## src/rtl/spi_xfer_controller.sv

```systemverilog
// SPI memory slave transaction sequencer.
// Counts SCLK edges per CS frame and drives the datapath strobes.
module spi_xfer_controller #(
  parameter int ADDR_WIDTH = 7,
  parameter int DATA_WIDTH = 8,
  parameter int CNT_WIDTH  = 4
) (
  input  logic clk,
  input  logic reset,
  input  logic cs,
  input  logic sclk_posedge,
  input  logic mosi,
  output logic addr_latch_we,
  output logic sr_load,
  output logic mem_we,
  output logic miso_oe,
  output logic busy,
  output logic xfer_done,
  output logic overrun
);

  typedef enum logic [3:0] {
    IDLE,
    GET_HDR,
    LATCH_ADDR,
    READ_WAIT,
    READ_LOAD,
    READ_SHIFT,
    WRITE_GET,
    WRITE_MEM,
    DONE
  } state_t;

  localparam logic [CNT_WIDTH-1:0] HDR_LAST =
    CNT_WIDTH'(ADDR_WIDTH + 1);
  localparam logic [CNT_WIDTH-1:0] DAT_LAST =
    CNT_WIDTH'(DATA_WIDTH);
  localparam logic [CNT_WIDTH-1:0] CNT_MAX = '1;
  localparam logic [CNT_WIDTH-1:0] CNT_ONE =
    CNT_WIDTH'(1);

  state_t state, state_n;
  logic [CNT_WIDTH-1:0] cnt, cnt_n, cnt_inc;
  logic rw_q, rw_n;
  logic ovr_n;
  logic strobe_st;
  logic lat_n, ld_n, mw_n, oe_n, busy_n, done_n;

  assign cnt_inc = (cnt == CNT_MAX) ? cnt : cnt + CNT_ONE;

  assign strobe_st = state inside
    {LATCH_ADDR, READ_WAIT, READ_LOAD, WRITE_MEM};

  // State, bit counter, R/W flag and sticky overrun registers
  always_ff @(posedge clk or negedge reset) begin
    if (!reset) begin
      state   <= IDLE;
      cnt     <= '0;
      rw_q    <= 1'b0;
      overrun <= 1'b0;
    end else begin
      state   <= state_n;
      cnt     <= cnt_n;
      rw_q    <= rw_n;
      overrun <= ovr_n;
    end
  end

  // Next-state logic; a CS rise beats every other transition
  always_comb begin
    state_n = state;
    cnt_n   = cnt;
    rw_n    = rw_q;
    ovr_n   = overrun;
    if (sclk_posedge && strobe_st) ovr_n = 1'b1;
    if (state != IDLE && cs) begin
      state_n = IDLE;
    end else begin
      unique case (state)
        IDLE: begin
          if (!cs) begin
            state_n = GET_HDR;
            cnt_n   = '0;
            ovr_n   = 1'b0;
          end
        end
        GET_HDR: begin
          if (sclk_posedge) begin
            cnt_n = cnt_inc;
            if (cnt_inc == HDR_LAST) begin
              rw_n    = mosi;
              state_n = LATCH_ADDR;
            end
          end
        end
        LATCH_ADDR: begin
          cnt_n   = '0;
          state_n = rw_q ? READ_WAIT : WRITE_GET;
        end
        READ_WAIT: state_n = READ_LOAD;
        READ_LOAD: state_n = READ_SHIFT;
        READ_SHIFT, WRITE_GET: begin
          if (sclk_posedge) begin
            cnt_n = cnt_inc;
            if (cnt_inc == DAT_LAST)
              state_n = (state == READ_SHIFT) ? DONE : WRITE_MEM;
          end
        end
        WRITE_MEM: state_n = DONE;
        DONE:      state_n = DONE;
        default:   state_n = IDLE;
      endcase
    end
  end

  // Output decode from the upcoming state so strobes are flop outputs
  always_comb begin
    lat_n  = (state_n == LATCH_ADDR);
    ld_n   = (state_n == READ_LOAD);
    mw_n   = (state_n == WRITE_MEM);
    oe_n   = (state_n == READ_SHIFT);
    busy_n = (state_n != IDLE);
    done_n = (state_n == DONE) && (state != DONE);
  end

  // Registered strobes, cleared at once by reset
  always_ff @(posedge clk or negedge reset) begin
    if (!reset) begin
      addr_latch_we <= 1'b0;
      sr_load       <= 1'b0;
      mem_we        <= 1'b0;
      miso_oe       <= 1'b0;
      busy          <= 1'b0;
      xfer_done     <= 1'b0;
    end else begin
      addr_latch_we <= lat_n;
      sr_load       <= ld_n;
      mem_we        <= mw_n;
      miso_oe       <= oe_n;
      busy          <= busy_n;
      xfer_done     <= done_n;
    end
  end

endmodule

```

## config.mk

```make
export PLATFORM = ihp-sg13g2
export DESIGN_NAME = spi_xfer_controller
export DESIGN_NICKNAME = d
export VERILOG_FILES = /design/src/rtl/spi_xfer_controller.sv
export SDC_FILE = /design/constraint.sdc
export NUM_CORES = 1
export LEC_CHECK = 0
export ABC_AREA = 1
export BUFFER_PORTS_ARGS = -buffer_cell sg13g2_buf_2
export CORE_UTILIZATION = 23
export CTS_CLUSTER_DIAMETER = 40
export CTS_CLUSTER_SIZE = 7
export DETAILED_ROUTE_END_ITERATION = 10
export GPL_TIMING_DRIVEN = 0
export PLACE_DENSITY = 0.44
export REMOVE_ABC_BUFFERS = 1
export SLEW_MARGIN = 5
export SYNTH_ARGS = -nofsm -noshare
export SYNTH_HDL_FRONTEND = slang
export SYNTH_SLANG_ARGS = --single-unit
export TNS_END_PERCENT = 20
```

## constraint.sdc

```tcl
create_clock -name clk -period 1.02 [get_ports clk]
set_input_delay 0.102 -clock clk [delete_from_list [all_inputs] [get_ports clk]]
set_output_delay 0.102 -clock clk [all_outputs]
set_load 0.05 [all_outputs]
```

==> results.py <==
metrics = {
    "outcome": {
        "status": "complete, but fails checks",
        "violations": "setup timing",
    },
    "clock_network": {
        "cts_made_buffers": 5,
        "cts_max_level": 2,
        "path_clk_slew_ns": 0.04,
        "cts_hold_buf": 0,
        "root_buffer": "buf_4",
        "cts_tree": "done",
        "clock_sinks": 16,
        "clk_path_buf_depth": 2,
        "clock_latency_ns": 0.19,
    },
    "critical_path": {
        "crit_cells": 9,
        "max_stage_delay_ns": 0.23,
        "critPathBufInv": 2,
        "crit_fanout": 7,
        "start_kind": "flip-flop",
        "crit_family": "simple AND/OR/NAND/NOR gates",
        "end_kind": "flip-flop",
        "crit_path_top_delay_cell": "dfrbpq_2",
        "cp.required_ns": 1.08,
        "path_class": "flip-flop to flip-flop",
        "path_cells": "inv_4, nor2_2, nand2_2, nand3_1, o21ai_1, a21oi_2, buf_1, nor2_1, a21oi_1",
        "critPathArrivalTime_ns": 1.16,
        "rr_worst_depth": 9,
    },
    "min_path": {
        "hold_class": "input port to async pin",
    },
    "drt": {
        "drt-wirelength-per-cell_microns": 20.9,
        "wl_metal3_mm": 1.48,
        "drt-initial-drc-count": 49,
        "postRouteAntennaNets": 0,
        "routed_wl_mm": 3.24,
        "via_count": 834,
        "drc": 0,
        "firstDrtPassIters": 4,
        "route.metal4.wl_microns": 31,
        "via_per_inst": 5.38,
        "metal2_length_mm": 1.73,
    },
    "timing": {
        "hold_viol_final": 0,
        "fmax_mhz": 912,
        "setup-violations-final": 10,
        "setup_tns_ns": -0.322,
        "slew_headroom": 0.910,
        "min_period_ns": 1.10,
        "drv_fanout": 0,
        "worst_pin_slew_ns": 0.226,
        "setup_ws_ns": -0.0767,
        "clock_skew_ns": 0.00483,
        "drv_slew": 0,
        "timing.final.crit_share": 1.08,
        "grt_setup_unrepaired": "yes",
    },
    "floorplanning": {
        "initial_utilization": 0.243,
        "core_area_sq_mm": 0.00659,
        "io_pins": 12,
        "rows": 21,
        "n_tap_cell": 0,
        "die_x_microns": 118,
        "die_h_microns": 118,
        "die_area_sq_mm": 0.0140,
    },
    "place": {
        "placed_cells": 127,
        "detailed_place_hpwl_mm": 2.31,
        "routabilityCongestion": 0.463,
        "pre_cts_slack_ns": -0.142,
        "io_buffers": 11,
    },
    "cells_and_area": {
        "n_antenna_cell": 0,
        "drive_gt1_frac": 0.355,
        "final_cells": 155,
        "layout_commonest_cell": "buf_1",
        "fillers": 469,
        "final_cell_mix": "buf_1 (23), inv_1 (16), nand2_2 (14), nor2_1 (12), buf_2 (12)",
        "syn_to_final_growth_pct": 26.8,
        "final_util": 0.308,
        "nets": 162,
    },
    "global_routing": {
        "grt_pass1_wl_mm": 4.95,
        "grt_max_degree": 9,
        "gr-total-overflow": 0,
        "grt_pass1_vias": 814,
        "grt_antenna_before_repair": 0,
        "grt_usage": 0.0334,
    },
    "synth": {
        "yosysWarningCount": 1,
        "synth_top_area_frac": 0.489,
        "ys_types": 21,
        "syn_area_per_cell_sq_um": 14.1,
        "syn_inst": 114,
        "yosysTopAreaCell": "dfrbpq_1",
        "ys_seq_elements": 16,
        "synthesis.area_sq_mm": 0.00160,
        "synthTopCellsByArea": "dfrbpq_1 (49%), nand2_1 (8.6%), nor2_1 (6.3%)",
        "yosysSeqAreaShare": 0.489,
    },
    "power_and_ir_drop": {
        "leakagePower_nw": 289,
        "power.density_mw_per_mm2": 1140,
        "vdd_ir_drop_max_uv": 11600,
    },
    "run": {
        "max-cap-violations": 0,
    },
}
## power by group
group	internal [W]	switching, W
Combinational	0.000310	0.000489
Sequential	0.00109	0.0000818
Clock	0.000180	0.000160
## routing by layer
layer,vias up,track usage,part of all wire
Metal1,459,-,-
Metal3,7,0.0545,0.46
Metal4,0,0,0.0096
Metal5,-,0,0
Metal2,368,0.0823,0.53
## per-stage QoR
| step | total power (W) | hold WS, ns | cell area, sq um |
|---|---|---|---|
| floorplan | 0.00162 | 0.199 | 1600 |
| global placement | 0.00177 | 0.282 | 1700 |
| detailed placement | 0.00178 | 0.283 | 1720 |
| CTS | 0.00222 | 0.0877 | 1930 |
| global route | 0.00245 | 0.0927 | 2030 |
| finish | 0.00231 | 0.0919 | 2030 |
## path summary, 6_finish.rpt
path	startpoint	end	slack, ns
max in group asynchronous	reset	rw_q$_DFFE_PN0P_	0.37
worst min-delay path	reset	overrun$_DFF_PN0_	0.09
min in group clk	mosi	rw_q$_DFFE_PN0P_	0.09
worst max register to register	state[1]$_DFF_PN0_	cnt[1]$_DFFE_PN0P_	-0.08
worst min register to register	overrun$_DFF_PN0_	overrun$_DFF_PN0_	0.30
worst max-delay path	state[1]$_DFF_PN0_	cnt[1]$_DFFE_PN0P_	-0.08
## state kept, by name (all words and copies together) (netlist names)
name           flops
addr_latch_we      1
xfer_done          1
rw_q               1
overrun            1
miso_oe            1
cnt                4
mem_we             1
state              4
sr_load            1
busy               1
## synthesized netlist by cell type, drive strengths merged
cell type and n:
nand4 1, a21oi 7, nand2 25, nand2b 4, dfrbpq 16, nor2b 1
inv 20, nand3 10, nor3 1, xor2 1, nor2 17, a22oi 1
nor4 1, o21ai 8, and3 1
## final cells by class
class	count	area (sq um)	area share
clock buffers	5	72.6	0.0357
inverters	20	123	0.0607
multi-input cells	78	748	0.368
flip-flops and latches	16	798	0.393
repair buffers	36	290	0.143
## what timing repair did
item / CTS / global route
setup buffers: 14 / 9
resized for setup: 12 / 10
setup endpoints to repair: 13 / 14
endpoints found under the hold margin: 0 / 0
pin swaps: 12 / 11
## cells by family after synthesis
group,Yosys count,synth area share
AND/OR/NAND/NOR,61,0.333
buffers and inverters,20,0.0736
AO/OA/AOI/OAI,16,0.0951
flip-flops,16,0.489
XOR/XNOR,1,0.00906
No activity file was read; power rests on OpenSTA's default activity.
